[src/rtl/c2h_readback_packer_pkg.sv]
// Shared constants and state encoding for the C2H readback packer.
package c2h_readback_packer_pkg;

   localparam int C2H_AXIS_W = 256;                    // C2H stream width
   localparam int C2H_WORD_W = 32;                     // ICAP word width
   localparam int C2H_LEN_W  = 16;                     // transfer length field width
   localparam int C2H_WPB    = C2H_AXIS_W / C2H_WORD_W; // words per beat
   localparam int C2H_KEEP_W = C2H_AXIS_W / 8;         // tkeep width

   typedef enum logic [1:0] {
      C2H_IDLE    = 2'd0,
      C2H_COLLECT = 2'd1,
      C2H_SEND    = 2'd2
   } c2h_state_t;

endpackage

[src/rtl/c2h_readback_packer.sv]
// Packs 32-bit configuration readback words into 256-bit C2H AXI-Stream
// beats and frames each transfer with tlast. Words are collected into a
// pack register, then the beat is presented and held until accepted.
module c2h_readback_packer
   import c2h_readback_packer_pkg::*;
#(
   parameter int AXIS_DATA_WIDTH = C2H_AXIS_W,
   parameter int WORD_WIDTH      = C2H_WORD_W,
   parameter int LEN_WIDTH       = C2H_LEN_W
) (
   input  logic                         sys_clk,
   input  logic                         sys_resetn,
   input  logic                         start,
   input  logic [LEN_WIDTH-1:0]         length,
   input  logic                         abort,
   input  logic                         s_word_tvalid,
   output logic                         s_word_tready,
   input  logic [WORD_WIDTH-1:0]        s_word_tdata,
   output logic                         m_axis_tvalid,
   input  logic                         m_axis_tready,
   output logic [AXIS_DATA_WIDTH-1:0]   m_axis_tdata,
   output logic [AXIS_DATA_WIDTH/8-1:0] m_axis_tkeep,
   output logic                         m_axis_tlast,
   output logic                         busy,
   output logic                         done,
   output logic                         err_start_busy
);

   localparam int WPB    = AXIS_DATA_WIDTH / WORD_WIDTH;
   localparam int KEEP_W = AXIS_DATA_WIDTH / 8;
   localparam int BPW    = WORD_WIDTH / 8;
   localparam int LANE_W = $clog2(WPB) + 1;

   c2h_state_t                 state_r, state_nxt_s;
   logic [AXIS_DATA_WIDTH-1:0] pack_r, pack_nxt_s, merged_s;
   logic [LANE_W-1:0]          lane_r, lane_nxt_s;
   logic [LEN_WIDTH-1:0]       remaining_r, remaining_nxt_s;
   logic                       tvalid_r, tvalid_nxt_s;
   logic [AXIS_DATA_WIDTH-1:0] tdata_r, tdata_nxt_s;
   logic [KEEP_W-1:0]          tkeep_r, tkeep_nxt_s, keep_s;
   logic                       tlast_r, tlast_nxt_s;
   logic                       tready_r, busy_r, done_r, err_r;
   logic                       done_nxt_s, err_nxt_s;
   logic                       word_hs_s;

   assign word_hs_s = s_word_tvalid & tready_r;

   // Pack register with the incoming word dropped into the current lane, and keep mask for lane_r+1 filled lanes.
   always_comb begin
      merged_s = pack_r;
      merged_s[int'(lane_r[LANE_W-2:0]) * WORD_WIDTH +: WORD_WIDTH] = s_word_tdata;
      keep_s = '0;
      for (int i = 0; i < KEEP_W; i++) begin
         keep_s[i] = (i < (int'(lane_r) + 1) * BPW);
      end
   end

   // Next-state and datapath decisions; abort overrides everything.
   always_comb begin
      state_nxt_s     = state_r;
      pack_nxt_s      = pack_r;
      lane_nxt_s      = lane_r;
      remaining_nxt_s = remaining_r;
      tvalid_nxt_s    = tvalid_r;
      tdata_nxt_s     = tdata_r;
      tkeep_nxt_s     = tkeep_r;
      tlast_nxt_s     = tlast_r;
      done_nxt_s      = 1'b0;
      err_nxt_s       = 1'b0;
      if (abort) begin
         state_nxt_s     = C2H_IDLE;
         pack_nxt_s      = '0;
         lane_nxt_s      = '0;
         remaining_nxt_s = '0;
         tvalid_nxt_s    = 1'b0;
         tdata_nxt_s     = '0;
         tkeep_nxt_s     = '0;
         tlast_nxt_s     = 1'b0;
      end else begin
         case (state_r)
            C2H_IDLE: begin
               if (start) begin
                  if (length != '0) begin
                     state_nxt_s     = C2H_COLLECT;
                     remaining_nxt_s = length;
                     lane_nxt_s      = '0;
                     pack_nxt_s      = '0;
                  end else begin
                     done_nxt_s = 1'b1;
                  end
               end else begin
                  state_nxt_s = C2H_IDLE;
               end
            end
            C2H_COLLECT: begin
               err_nxt_s = start;
               if (word_hs_s) begin
                  pack_nxt_s      = merged_s;
                  lane_nxt_s      = lane_r + LANE_W'(1);
                  remaining_nxt_s = remaining_r - LEN_WIDTH'(1);
                  // The accepted word closes the beat when it fills the last lane or is the last word.
                  if ((lane_r == LANE_W'(WPB - 1)) || (remaining_r == LEN_WIDTH'(1))) begin
                     state_nxt_s  = C2H_SEND;
                     tvalid_nxt_s = 1'b1;
                     tdata_nxt_s  = merged_s;
                     tkeep_nxt_s  = keep_s;
                     tlast_nxt_s  = (remaining_r == LEN_WIDTH'(1));
                  end else begin
                     state_nxt_s = C2H_COLLECT;
                  end
               end else begin
                  state_nxt_s = C2H_COLLECT;
               end
            end
            C2H_SEND: begin
               err_nxt_s = start;
               if (m_axis_tready) begin
                  tvalid_nxt_s = 1'b0;
                  tdata_nxt_s  = '0;
                  tkeep_nxt_s  = '0;
                  tlast_nxt_s  = 1'b0;
                  lane_nxt_s   = '0;
                  pack_nxt_s   = '0;
                  if (tlast_r) begin
                     state_nxt_s = C2H_IDLE;
                     done_nxt_s  = 1'b1;
                  end else begin
                     state_nxt_s = C2H_COLLECT;
                  end
               end else begin
                  state_nxt_s = C2H_SEND;
               end
            end
            default: begin
               state_nxt_s  = C2H_IDLE;
               tvalid_nxt_s = 1'b0;
            end
         endcase
      end
   end

   // State register.
   always_ff @(posedge sys_clk or negedge sys_resetn) begin
      if (!sys_resetn) begin
         state_r <= C2H_IDLE;
      end else begin
         state_r <= state_nxt_s;
      end
   end

   // Datapath and registered outputs.
   always_ff @(posedge sys_clk or negedge sys_resetn) begin
      if (!sys_resetn) begin
         pack_r      <= '0;
         lane_r      <= '0;
         remaining_r <= '0;
         tvalid_r    <= 1'b0;
         tdata_r     <= '0;
         tkeep_r     <= '0;
         tlast_r     <= 1'b0;
         tready_r    <= 1'b0;
         busy_r      <= 1'b0;
         done_r      <= 1'b0;
         err_r       <= 1'b0;
      end else begin
         pack_r      <= pack_nxt_s;
         lane_r      <= lane_nxt_s;
         remaining_r <= remaining_nxt_s;
         tvalid_r    <= tvalid_nxt_s;
         tdata_r     <= tdata_nxt_s;
         tkeep_r     <= tkeep_nxt_s;
         tlast_r     <= tlast_nxt_s;
         tready_r    <= (state_nxt_s == C2H_COLLECT);
         busy_r      <= (state_nxt_s != C2H_IDLE);
         done_r      <= done_nxt_s;
         err_r       <= err_nxt_s;
      end
   end

   assign s_word_tready  = tready_r;
   assign m_axis_tvalid  = tvalid_r;
   assign m_axis_tdata   = tdata_r;
   assign m_axis_tkeep   = tkeep_r;
   assign m_axis_tlast   = tlast_r;
   assign busy           = busy_r;
   assign done           = done_r;
   assign err_start_busy = err_r;

endmodule

[config.mk]
export PLATFORM = ihp-sg13g2
export DESIGN_NAME = c2h_readback_packer
export DESIGN_NICKNAME = d
export VERILOG_FILES = /design/src/rtl/c2h_readback_packer_pkg.sv /design/src/rtl/c2h_readback_packer.sv
export SDC_FILE = /design/constraint.sdc
export NUM_CORES = 1
export LEC_CHECK = 0
export ABC_AREA = 1
export BUFFER_PORTS_ARGS = -buffer_cell sg13g2_buf_4
export CORE_ASPECT_RATIO = 1.2
export CORE_MARGIN = 20
export CORE_UTILIZATION = 60
export CTS_BUF_LIST = sg13g2_buf_8
export CTS_CLUSTER_DIAMETER = 100
export DETAILED_ROUTE_END_ITERATION = 8
export GPL_ROUTABILITY_DRIVEN = 0
export PLACE_DENSITY = 0.82
export SYNTH_ARGS = -nofsm -noshare
export SYNTH_HDL_FRONTEND = slang
export SYNTH_SLANG_ARGS = --single-unit
[constraint.sdc]
create_clock -name sys_clk -period 1.6 [get_ports sys_clk]
set_input_delay 0.16 -clock sys_clk [delete_from_list [all_inputs] [get_ports sys_clk]]
set_output_delay 0.16 -clock sys_clk [all_outputs]
set_load 0.03 [all_outputs]
## Yosys cells after proc, flatten, opt, wreduce, memory -nomap -nowiden

Index checks and enable logic that the tools add are counted.

| operators by class | value |
|---|---|
| reduce and logical (&&, ||, !) cells | 12 |
| magnitude comparators | 32 |
| add/subtract/negate cells | 4 |
| shifts and indexed selects | 2 |
| bitwise operators | 1 |
| muxes and demuxes | 52 |
| eq/ne operators | 11 |

Operators by type and width:

| kind | count |
|---|---|
| 256-bit two-way mux | 8 |
| 256-bit one-hot mux with 3 select lines | 1 |
| 256-bit one-hot mux with 2 select lines | 1 |
| 6-bit by 32-bit < comparator with 1-bit output, first input constant | 15 |
| 256-bit bitwise mux | 1 |
| 5-bit by 32-bit < comparator with 1-bit output, first input constant | 8 |
| 32-bit by 33-bit variable shift with 256-bit output, first input constant | 1 |
| 32-bit by 33-bit indexed part select with 256-bit output | 1 |
| 4-bit by 32-bit < comparator with 1-bit output, first input constant | 4 |
| 32-bit two-way mux | 4 |
| 3-bit by 32-bit < comparator with 1-bit output, first input constant | 2 |
| 16-bit two-way mux | 4 |
| 32-bit one-hot mux with 2 select lines | 1 |
| 8-bit negation with 33-bit output | 1 |
| 1-bit by 32-bit < comparator with 1-bit output, first input constant | 1 |
| 2-bit by 32-bit < comparator with 1-bit output, first input constant | 1 |
| 16-bit one-hot mux with 2 select lines | 1 |
| 4-bit two-way mux | 5 |
| 16-bit by 1-bit equality test with 1-bit output, second input constant | 1 |
| 16-bit nonzero test | 1 |
| 16-bit by 1-bit subtractor with 16-bit output, second input constant | 1 |
| 1-bit two-way mux | 15 |
| 3-bit != test, second input constant | 5 |
| 2-bit two-way mux | 6 |
| other kinds (20) | 25 |

| storage, ports and cells | value |
|---|---|
| flip-flop bits (word level) | 572 |
| input port bits | 54 |
| logic and storage cells | 126 |
| output and inout port bits | 294 |

## Logic depth before layout (Yosys ltp)

Gate-level depths: netlist of run 1.

| logic depth | value |
|---|---|
| depth in word-level cells | 7 |
| gate-level depth with buffers | 17 |
| mapped depth without buffers | 12 |

## Worst setup path before layout of run 1

Ideal clock, no wire load.

| path | value |
|---|---|
| path type | register to register |
| from | register state_r[0] |
| to | register pack_r[127] |
| path slack | 197 ps |
| data arrival time | 1,285 ps |
| library setup time | 118 ps |
| required time | 1,482 ps |
| path buffers | 6 |
| period minus slack after synthesis | 1,403 ps |
| stages on the path, launching flop included | 18 |
| path through | dfrbpq_1 -> buf_8 -> inv_2 -> nor2_2 -> inv_2 -> nor2_2 -> buf_8 -> inv_8 -> nor2_2 -> inv_2 -> nand3_1 -> buf_2 -> nor2_2 -> buf_8 -> buf_16 -> buf_16 -> nand2_2 -> nand2_2 |

| between the ends | value |
|---|---|
| cells in the longest elaborated chain, start to end | 3 |
| elaborated cells between the ends (all ways) | 11 |
| classes of those cells | eq/ne (6); mux (2); reduce/logical (3) |

Ends and longest elaborated chain:

| item | RTL line | source |
|---|---|---|
| from (decl) | c2h_readback_packer.sv:34 | `c2h_state_t state_r, state_nxt_s;` |
| from (signal assigned) | c2h_readback_packer.sv:147 | `state_r <= state_nxt_s;` |
| 2-bit by 1-bit equality test with 1-bit output (tied with other cells) | c2h_readback_packer.sv:80 | `case (state_r)` |
| 3-bit != test (no line) (tied with other cells) | - |  |
| 5-bit AND reduction (no line) / 256-bit two-way mux (equally long branches) | - |  |
| to (signal assigned) | c2h_readback_packer.sv:166 | `pack_r <= pack_nxt_s;` |
| to (decl) | c2h_readback_packer.sv:35 | `logic [AXIS_DATA_WIDTH-1:0] pack_r, pack_nxt_s, merged_s;` |

Parallel ways exist; a longest one is shown, timed or not.
A chain may end at the register's enable or synchronous reset.

## Worst setup path in the final report of run 1

| path | value |
|---|---|
| from | register state_r[1] |
| to | register pack_r[35] |

The elaborated chain is that of the path after synthesis.

==> metrics.md, run 1 <==
| Metric | Value |
|---|---|
| Ant diodes | 0 |
| DRT Wirelength | 114900 um |
| Power per cell area | between 500 and 600 mW/mm^2 |
| Die W | between 300 and 400 um |
| Dominant cell type by area after synthesis | dfrbpq_1 |
| # IOs | 348 |
| Delay-heaviest family, CP | simple AND/OR/NAND/NOR gates |
| Pwr Total | 0.03002 W |
| Overall routing resource usage | 0.1298 |
| Critical-path cell list | inv_1 -> nor2_2 -> nor2_1 -> a21oi_1 -> nand3_1 -> nor2_2 -> buf_8 -> buf_8 -> buf_1 -> nand2_1 -> nand2_1 |
| Avg Vias per Cell | about 6.0 |
| Minimum clock period | 1.548 ns |
| Setup violators final | 0 |
| Post-layout instance area | 0.05963 mm^2 |
| Lkg Pwr | 2102 nW |
| CP Capture Type | flip-flop |
| Full die area | 0.1121 mm^2 |
| Buf+Inv Stages, Crit Path | 4 |
| Status | complete, but fails checks |
| Post-layout nets | 3838 |
| Global route overflow | 0 |
| Pins over their fanout limit | 1 |
| Worst setup margin | ~0.052 ns |
| Drt first pass iters | 5 |
| Worst Hold Path EP | remaining_r[10] |
| Layout area overhead | 14.46% |
| Min-delay src | length[10] |
| Post-synthesis cell count | 3102 |
| Tap cell count | 0 |
| Largest net degree at the start of global routing | 17 |
| Worst slack at placement | -0.1649 ns |
| Clk slew on worst S/H paths | 0.03 ns |
| Area contributors post-synth | dfrbpq_1 (51%), nand2_2 (18%), nand2_1 (12%) |
| Initial antenna violation count | 0 |
| Post-route ant nets | 0 |
| CTS H-tree depth | 4 |
| Register area share after synthesis | 0.5144 |
| Synthesis Warnings | 1 |
| WP data arrival | about 1.8 ns |
| # port buffers | between 300 and 400 |
| CTS Buf Count | 86 |
| Distinct cells, synth | 25 |
| Crit start category | flip-flop |
| RSZ-0062 raised after global routing | true |
| Peak Freq | roughly 650 MHz |
| Area of the multi-input gates | 0.02044 mm^2 |
| Sequential cell area | approximately 0.027 mm^2 |
| CP Class | reg2reg |
| Reg2reg setup slack | about 0.052 ns |
| R2R Path End | pack_r[35] |
| CTS tree | built |
| Core area | 0.08535 mm^2 |
| CP required | 1.84 ns |
| Worst hold margin | 0.04170 ns |
| Slew Limit Fails | 0 |
| Peak fanout along the critical path | 8 |
| Site Rows | 84 |
| Crit path largest cell delay | 0.22 ns |
| Register bit count reported by yosys | 547 |
| Drt wl/cell | 30.27 um |
| Clock Latency Late Sink | 0.37 ns |
| Total vias in the final route | 22860 |
| Fillers | 3803 |
| Clock Tree Root | buf_8 |
| DRC Markers | 0 |
| IR drop worst, VDD | 23.20 mV |
| Failing checks | fanout limit |
| Max-Slew Margin vs Limit | 0.7845 |
| Final worst path period share | 0.9676 |
| Most used flip-flop cell after synthesis | dfrbpq_1 |
| Number of global-route vias before repair | roughly 23000 |
| Bufs on Longest Clock Path | 3 |
| Placed Instances | roughly 3700 |
| Tightest Pin Transition | 0.5402 ns |
| Dpl hpwl | 88390 um |
| Clk sinks | 547 |
| Hold Vio Cnt, Final | 0 |
| Post-Syn Nets | 3156 |
| CP max-delay cell | dfrbpq_2 |
| DIE HEIGHT | between 300 and 400 um |
| First-pass GRT wire length | 170100 um |
| Max-cap violations | 0 |
| Post-Syn Area | 0.05209 mm^2 |
| Placed inst area | 0.05703 mm^2 |
| Finished Layout Cells | 3794 |
| Worst Hold Class | in2reg |
| Setup Skew | 0.01560 ns |
| Layout cell share with drive strength beyond 1 | 0.3991 |
| WHS Path Cells | 3 |
| Reg-to-Reg Start | state_r[1] |
| Worst r2r path cells | 11 |
| Syn avg cell area | between 15 and 20 um^2 |
| DR iter-0 viols | 1451 |
| Synth top area share | 0.5144 |
| Initial core utilization | 0.6104 |
## synthesized netlist by cell type, types with 9 or more instances
| cell type | n |
|---|---|
| buf_2 | 58 |
| nor3_1 | 22 |
| a21oi_1 | 120 |
| a21o_1 | 17 |
| nor2_2 | 14 |
| buf_1 | 56 |
| nand2_2 | 863 |
| nor2_1 | 149 |
| nand3_1 | 12 |
| o21ai_1 | 153 |
| dfrbpq_1 | 547 |
| a22oi_1 | 9 |
| buf_4 | 19 |
| buf_8 | 34 |
| nand2_1 | 888 |
| inv_1 | 57 |
| buf_16 | 55 |
## per-layer routing
layer   wire length (um)  GRT usage
Metal2             54250     0.2962
Metal3             54990     0.2235
Metal4              5422   0.005736
Metal5               197          0
## layout by cell type, fill, tap and decap left out, types with 9 or more instances in the layout
master / instances
dfrbpq_1: 543
nor2_2: 17
a21o_1: 17
buf_8: 153
nand3_1: 12
buf_1: 297
o21ai_1: 153
buf_4: 367
buf_2: 93
nor3_1: 22
inv_1: 57
nand2_2: 870
nor2_1: 146
a21oi_1: 120
nand2_1: 881
a22oi_1: 9
## how the worst max path moves through the flow
stage / endpoint / start / slack, ns / cells after the start
finish: pack_r[35] / state_r[1] / 0.05 / 11
global route: m_axis_tdata[2] / remaining_r[0] / -0.02 / 14
CTS: m_axis_tkeep[23] / remaining_r[0] / 0.01 / 15
detailed placement: pack_r[1] / length[2] / -0.16 / 15
global placement: pack_r[138] / length[2] / -0.02 / 14
floorplan: pack_r[127] / state_r[0] / 0.20 / 17
## power breakdown
group	switching (W)	internal (W)
combinational	0.00214	0.000959
clock	0.00353	0.00446
sequential	0.000118	0.0188
total	0.00578	0.0242
## cell type report
cell class,count,area share
clock buffers,97,0.03837
inverters,66,0.006481
multi-input cells,2267,0.3428
flip-flops and latches,547,0.4495
clock inverters,1,0.0001826
repair buffers,816,0.1626
## per-stage QoR
| step | util | setup TNS (ns) |
|---|---|---|
| CTS | 0.6963 | 0 |
| global placement | 0.6675 | -0.2588 |
| floorplan | - | 0 |
| global route | 0.6986 | -0.2004 |
| detailed placement | 0.6682 | -5.198 |
| finish | 0.6986 | 0 |
## worst min-delay path, delay by kind of cell
family,cells,cell delay (ns)
AO/OA/AOI/OAI,2,0.14
buffers and inverters,1,0.06
## what timing repair did
item                                   CTS  global route
setup endpoints to repair              177           401
setup buffers                            1             8
endpoints found under the hold margin    2             0
hold buffers                             3             0
pin swaps                                1             6
gates resized for setup                 13            33
## sequential cells by signal (all words and copies together) (netlist names)
name            count
err_start_busy      1
remaining_r        16
state_r             2
pack_r            256
busy                1
m_axis_tdata      256
m_axis_tlast        1
m_axis_tkeep        8
m_axis_tvalid       1
done                1
lane_r              4
## kinds of logic after synthesis
group / after synthesis / share of synthesized area
flops: 547 / 0.5144
buf+inv: 288 / 0.09390
xor+xnor: 7 / 0.001950
simple gates: 1961 / 0.3362
compound gates: 299 / 0.05356
No activity file was read; power rests on OpenSTA's default activity.
==> run 2, diff against run 1 <==
RECOVER_POWER = 100   (was default)
==> run 2 against run 1 <==
Net effect:
- final area down 3.7%
- sequential share of layout area grew 1.7 points
- sequential power hardly changed
- largest power group unchanged
- the run still ends with fanout limit unresolved
- via count increased by 0.46%
- critical path depth unchanged
- critical endpoint unchanged
- largest cell class unchanged
- sequential cell count unchanged
==> metrics.md, run 2 (same netlist as run 1, synthesis figures left out) <==
| Metric | Value |
|---|---|
| Status | complete, but fails checks |
| Failing checks | fanout limit |
| Slew Limit Fails | 0 (unchanged) |
| Top Layer Used | Metal5 |
| WL Metal4 | 5383 um (-0.72%) |
| DRT Wirelength | 115000 um (+0.16%) |
| TNS Setup | 0 ns (unchanged) |
| Clk sinks | 547 (unchanged) |
| Avg Vias per Cell | 6.053 (+0.46%) |
| Tap cell count | 0 (unchanged) |
| Crit start category | flip-flop |
| Comb pwr share | 0.102 (about the same) |
| CP required | 1.85 ns (about the same) |
| Drt first pass iters | 5 (unchanged) |
| Layout area overhead | 10.19% |
| Peak Freq | 647.4 MHz (+0.24%) |
| Full die area | 0.1121 mm^2 (unchanged) |
| CP Capture Type | flip-flop |
| Clock Power Share | 0.266 (about the same) |
| CP max-delay cell | dfrbpq_2 |
| Bufs on Longest Clock Path | 3 (unchanged) |
| Final worst path period share | 0.9653 (-0.002279) |
| Minimum clock period | 1.545 ns (-0.003647 ns) |
| Largest net degree at the start of global routing | 17 (unchanged) |
| Internal cell power | 0.02420 W (-0.13%) |
| CTS tree | built |
| Setup violators final | 0 (unchanged) |
| Most common cell after layout, fill and taps aside | nand2_1 |
| Setup Skew | 0.01297 ns (-0.002626 ns) |
| DIE HEIGHT | 362.8 um (unchanged) |
| WL Metal2 | 54200 um (about the same) |
| Hold Vio Cnt, Final | 0 (unchanged) |
| Lkg Pwr | 2149 nW (+2.2%) |
| Number of global-route vias before repair | 23190 (unchanged) |
| Core area | 0.08535 mm^2 (unchanged) |
| CTS Buf Count | 86 (unchanged) |
| Buf+Inv Stages, Crit Path | 4 (unchanged) |
| Clock Latency Late Sink | 0.37 ns (about the same) |
| Ant diodes | 0 (unchanged) |
| CP Class | reg2reg |
| Worst slack at placement | -0.1649 ns (unchanged) |
| Dpl hpwl | 88390 um (unchanged) |
| RSZ-0062 raised after global routing | true |
| Initial core utilization | 0.6104 (unchanged) |
| Part of the power in registers | 0.631 (about the same) |
| Site Rows | 84 (unchanged) |
| P_sw | 0.005777 W (-0.13%) |
| CTS H-tree depth | 4 (unchanged) |
| DR iter-0 viols | 1284 (-12%) |
| Worst setup margin | 0.05545 ns (+0.003647 ns) |
| Max-Slew Margin vs Limit | 0.7902 (+0.005628) |
| Layout cell share with drive strength beyond 1 | 0.3179 (-0.08118) |
| Peak fanout along the critical path | 8 (unchanged) |
| Crit path largest cell delay | 0.22 ns (about the same) |
| Post-layout nets | 3838 (unchanged) |
| Drt wl/cell | 30.32 um (+0.16%) |
| Total vias in the final route | 22970 (+0.46%) |
| Worst Hold Class | in2reg |
| Tightest Pin Transition | 0.5261 ns (-0.01411 ns) |
| Clock Tree Root | buf_8 |
| Most frequent cells in the layout | nand2_1 (881), nand2_2 (870), buf_1 (605) |
| Die W | 309.0 um (unchanged) |
| Metal3 routed WL | 55420 um (+0.78%) |
| Post-route ant nets | 0 (unchanged) |
| First-pass GRT wire length | 170100 um (unchanged) |
| Switch share | 0.1927 (about the same) |
| WP data arrival | 1.79 ns (about the same) |
| Critical-path cell list | inv_1 -> nor2_2 -> nor2_1 -> a21oi_1 -> nand3_1 -> nor2_2 -> buf_8 -> buf_8 -> buf_1 -> nand2_1 -> nand2_1 |
| Delay-heaviest family, CP | simple AND/OR/NAND/NOR gates |
| IR drop worst, VDD | 23.35 mV (+0.63%) |
| DRC Markers | 0 (unchanged) |
| Max-cap violations | 0 (unchanged) |
| Power per cell area | 522.3 mW/mm^2 (+3.7%) |
| Clk slew on worst S/H paths | 0.04 ns (about the same) |
| Overall routing resource usage | 0.1298 (unchanged) |
| Global route overflow | 0 (unchanged) |
| Pins over their fanout limit | 1 (unchanged) |
| # IOs | 348 (unchanged) |
| # port buffers | 347 (unchanged) |
| Initial antenna violation count | 0 (unchanged) |
[run 2: changes by cell type in the layout (fill, tap and decap cells not counted)]
cell | previous run | this run
buf_1 | 297 | 605
buf_4 | 367 | 72
buf_2 | 93 | 84
buf_8 | 153 | 149
[run 2: layout make-up]
type                       count  area [um^2]
clock buffer                  97         2288
clock inverter                 1        10.89
fill                        4056        27950
inverter                      66        386.5
multi-input combinational   2267        20440
sequential                   547        26800
timing repair buffer         816         7474
[run 2: timing repair]
action / in CTS / in global routing
endpoints found under the setup margin: 177 / 401
pin swaps: 1 / 6
gates resized for setup: 13 / 33
setup buffers: 1 / 8
hold buffers: 3 / 0
endpoints found under the hold margin: 2 / 0
[run 2: power groups by stage]
| stage | Clock, W | Sequential, W | Combinational [W] |
|---|---|---|---|
| 2_1_floorplan | 0 | 0.0191 | 0.00225 |
| 3_3_place_gp | 0 | 0.0191 | 0.00286 |
| 3_5_place_dp | 0 | 0.0191 | 0.00297 |
| 4_1_cts | 0.00794 | 0.0189 | 0.00301 |
| 5_1_grt | 0.00843 | 0.0189 | 0.00331 |
| 6_report | 0.00798 | 0.0189 | 0.00307 |
[run 2: worst paths after layout]
check,endpoint,cells past startpoint,start,slack (ns)
worst max-delay path,pack_r[35],11,state_r[1],0.06
worst min-delay path,remaining_r[10],3,length[10],0.04
worst max register to register,pack_r[35],11,state_r[1],0.06
worst min register to register,m_axis_tdata[215],2,m_axis_tdata[215],0.28
max in group asynchronous,m_axis_tdata[46],5,sys_resetn,0.41
min in group asynchronous,m_axis_tdata[164],2,sys_resetn,0.41
[run 2: worst min-delay path, cell delays in order]
cell     delay (ns)
buf_4          0.06
a22oi_1        0.07
o21ai_1        0.07
[run 2: metal layers]
metal   track usage  up-vias
Metal5            0        -
Metal4     0.005736        8
Metal3       0.2235      783
Metal2       0.2962    10740
Metal1            -    11430
[run 2: stage by stage]
step | util | hold slack (ns) | instance area, um^2 | instances | total power [W]
after CTS | 0.6963 | 0.006841 | 59430 | 3786 | 0.02988
after floorplan | - | 0.2570 | 52090 | 3102 | 0.02134
after global routing | 0.6726 | 0.0006784 | 57400 | 3794 | 0.03067
after detailed placement | 0.6682 | 0.2825 | 57030 | 3684 | 0.02209
final | 0.6726 | 0.04131 | 57400 | 3794 | 0.02998
after global placement | 0.6675 | 0.2802 | 56970 | 3676 | 0.02196
==> run 3, diff against run 2 <==
CORE_MARGIN = default   (was 20)
SETUP_SLACK_MARGIN = 0.3   (was default)
==> run 3 against run 2 <==
Net effect:
- the flow finishes with violations (fanout limit, setup timing)
- via count up 8.5%
- maximum frequency down 4.8%
- final area up 11%
- highest routed layer unchanged
- global-route usage up 1.2 points
- critical path type unchanged
- total power up 4.7%
- routed wire length up 15%
- non-clock buffer count up 96
- register-to-register slack worse by 0.08 ns
- critical path depth up 7
- setup slack worse by 0.078 ns
- combinational power up 42%
==> metrics.md, run 3 (same netlist as run 1, synthesis figures left out) <==
| Metric | Value |
|---|---|
| Drt wl/cell | 34.05 um (+12%) |
| Max-Slew Margin vs Limit | 0.7812 (-0.008979) |
| Fillers | 3332 (-18%) |
| Post-route ant nets | 0 (unchanged) |
| Worst Hold Class | in2reg |
| DRC Markers | 0 (unchanged) |
| Most frequent cells in the layout | nand2_2 (1068), nand2_1 (683), buf_1 (565) |
| Minimum clock period | 1.623 ns (+0.07828 ns) |
| Setup Skew | 0.01545 ns (+0.002480 ns) |
| Critical-path cell list | inv_4 -> buf_1 -> buf_1 -> buf_1 -> buf_1 -> buf_1 -> buf_1 -> buf_1 -> buf_1 -> buf_1 -> buf_2 -> buf_2 -> buf_1 -> buf_1 -> buf_1 -> buf_1 -> a22oi_1 -> o21ai_1 |
| Tap cell count | 0 (unchanged) |
| Crit path largest cell delay | 0.20 ns (-0.02 ns) |
| Max-cap violations | 0 (unchanged) |
| Final worst path period share | 1.014 (+0.04893) |
| WP data arrival | 1.85 ns (+0.06 ns) |
| Slew Limit Fails | 0 (unchanged) |
| Pwr Total | 0.03138 W (+4.7%) |
| Hold Vio Cnt, Final | 0 (unchanged) |
| IR drop worst, VDD | 12.99 mV (-44%) |
| Tightest Pin Transition | 0.5486 ns (+0.02251 ns) |
| Ant diodes | 0 (unchanged) |
| Failing checks | fanout limit, setup timing |
| Clk sinks | 547 (unchanged) |
| Power per cell area | 491.8 mW/mm^2 (-5.8%) |
| Pins over their fanout limit | 1 (unchanged) |
| Final core utilization | 0.7400 (+0.06746) |
| Crit path top cell by count | buf_1 |
| Delay-heaviest family, CP | buffers and inverters |
| CTS H-tree depth | 4 (unchanged) |
| Die W | 304.0 um (-1.6%) |
| Layout cell share with drive strength beyond 1 | 0.4046 (+0.08676) |
| CTS tree | built |
| DR iter-0 viols | 1700 (+32%) |
| CTS Buf Count | 86 (unchanged) |
| DIE HEIGHT | 357.8 um (-1.4%) |
| # port buffers | 347 (unchanged) |
| First-pass GRT wire length | 179700 um (+5.6%) |
| Layout area overhead | 22.47% |
| Post-layout nets | 3934 (+2.5%) |
| Placed Instances | 3676 (-0.22%) |
| CP Class | reg2reg |
| Crit start category | flip-flop |
| Total vias in the final route | 24910 (+8.5%) |
| Clock Tree Root | buf_8 |
| WHS Path Cells | 3 (unchanged) |
| Buf+Inv Stages, Crit Path | 16 (+12) |
| Peak Freq | 616.2 MHz (-4.8%) |
| Full die area | 0.1088 mm^2 (-3.0%) |
| Clk slew on worst S/H paths | 0.03 ns (about the same) |
| Site Rows | 85 (+1.2%) |
| Setup violators final | 1 (+1) |
| Lkg Pwr | 2071 nW (-3.6%) |
| Most common cell after layout, fill and taps aside | nand2_2 |
| Worst Hold Path EP | remaining_r[3] |
| Worst setup margin | -0.02284 ns (-0.07828 ns) |
| Core area | 0.08621 mm^2 (+1.0%) |
| Critical path depth in cells | 18 (+7) |
| Clock Latency Late Sink | 0.37 ns (about the same) |
| Bufs on Longest Clock Path | 3 (unchanged) |
| Largest net degree at the start of global routing | 17 (unchanged) |
| Finished Layout Cells | 3890 (+2.5%) |
| Status | complete, but fails checks |
| Drt first pass iters | 4 (-1) |
| Reg2reg setup slack | -0.02 ns (-0.08 ns) |
| R2R Path End | remaining_r[0] |
| Avg Vias per Cell | 6.404 (+5.8%) |
| Initial core utilization | 0.6043 (-0.006102) |
| Dpl hpwl | 87840 um (-0.62%) |
| Initial antenna violation count | 2 (+2) |
| Peak fanout along the critical path | 2 (-6) |
| CP max-delay cell | dfrbpq_2 |
| Min-delay src | length[3] |
| Worst r2r path cells | 18 (+7) |
| Number of global-route vias before repair | 23800 (+2.6%) |
| Global route overflow | 0 (unchanged) |
| CP Capture Type | flip-flop |
| Overall routing resource usage | 0.1422 (+0.01242) |
| RSZ-0062 raised after global routing | true |
| DRT Wirelength | 132400 um (+15%) |
| Reg-to-Reg Start | remaining_r[0] |
| CP required | 1.83 ns (-0.02 ns) |
| # IOs | 348 (unchanged) |
## run 3: changes by cell type in the layout (fill, tap and decap cells not counted), sizes merged
cell         previous run  this run
buf                   910      1005
dlygate4sd3             3         4
## run 3: worst max path at each step
stage | startpoint | end
6_report | remaining_r[0] | remaining_r[0]
5_1_grt | remaining_r[10] | m_axis_tdata[226]
4_1_cts | state_r[0] | pack_r[143]
3_5_place_dp | lane_r[0] | m_axis_tdata[238]
3_3_place_gp | state_r[1] | pack_r[23]
2_1_floorplan | state_r[0] | pack_r[127]
## run 3: what timing repair did
action	CTS	global route
hold buffers	3	1
cloned	0	0
setup buffers	59	53
pin swaps	26	40
setup endpoints to repair	539	544
hold endpoints to repair	2	3
gates resized for setup	361	354
## run 3: routing by layer
metal	vias up	part of all wire	wire, um	GRT usage
Metal5	-	0.0023	302	0
Metal4	30	0.080	10540	0.01183
Metal3	1327	0.44	58540	0.2343
Metal2	11920	0.48	63060	0.3336
Metal1	11640	-	-	-
## run 3: final cells by class
cell class,instances,area [um^2],area share
clock buffers,97,2288,0.03586
repair buffers,912,13020,0.2040
clock inverters,1,10.89,0.0001706
multi-input cells,2267,21250,0.3331
flip-flops and latches,547,26820,0.4204
inverters,66,406.4,0.006370
## run 3: worst register-to-register path: stages, from the launching register on
cell and delay (ns):
dfrbpq_2 0.20, inv_4 0.03, buf_1 0.06, buf_1 0.07
buf_1 0.07, buf_1 0.06, buf_1 0.07, buf_1 0.08
buf_1 0.07, buf_1 0.06, buf_1 0.07, buf_2 0.07
buf_2 0.07, buf_1 0.06, buf_1 0.07, buf_1 0.09
buf_1 0.09, a22oi_1 0.07, o21ai_1 0.12
## run 3: power breakdown
| group | switching (W) | internal [W] |
|---|---|---|
| combinational | 0.00260 | 0.00176 |
| clock | 0.00361 | 0.00446 |
| sequential | 0.000126 | 0.0188 |
| total | 0.00633 | 0.0250 |
## run 3: metrics by stage
stage / hold slack, ns / worst slack, ns / instance area [um^2] / setup TNS, ns
2_1_floorplan: 0.2570 / 0.2633 / 52190 / 0
3_3_place_gp: 0.2783 / 0.01301 / 56930 / 0
3_5_place_dp: 0.2818 / -0.2883 / 56960 / -9.681
4_1_cts: 0.0007028 / 0.1807 / 62580 / 0
5_1_grt: 0.005146 / -0.06260 / 63800 / -4.090
6_report: 0.04993 / -0.02284 / 63800 / -0.02284
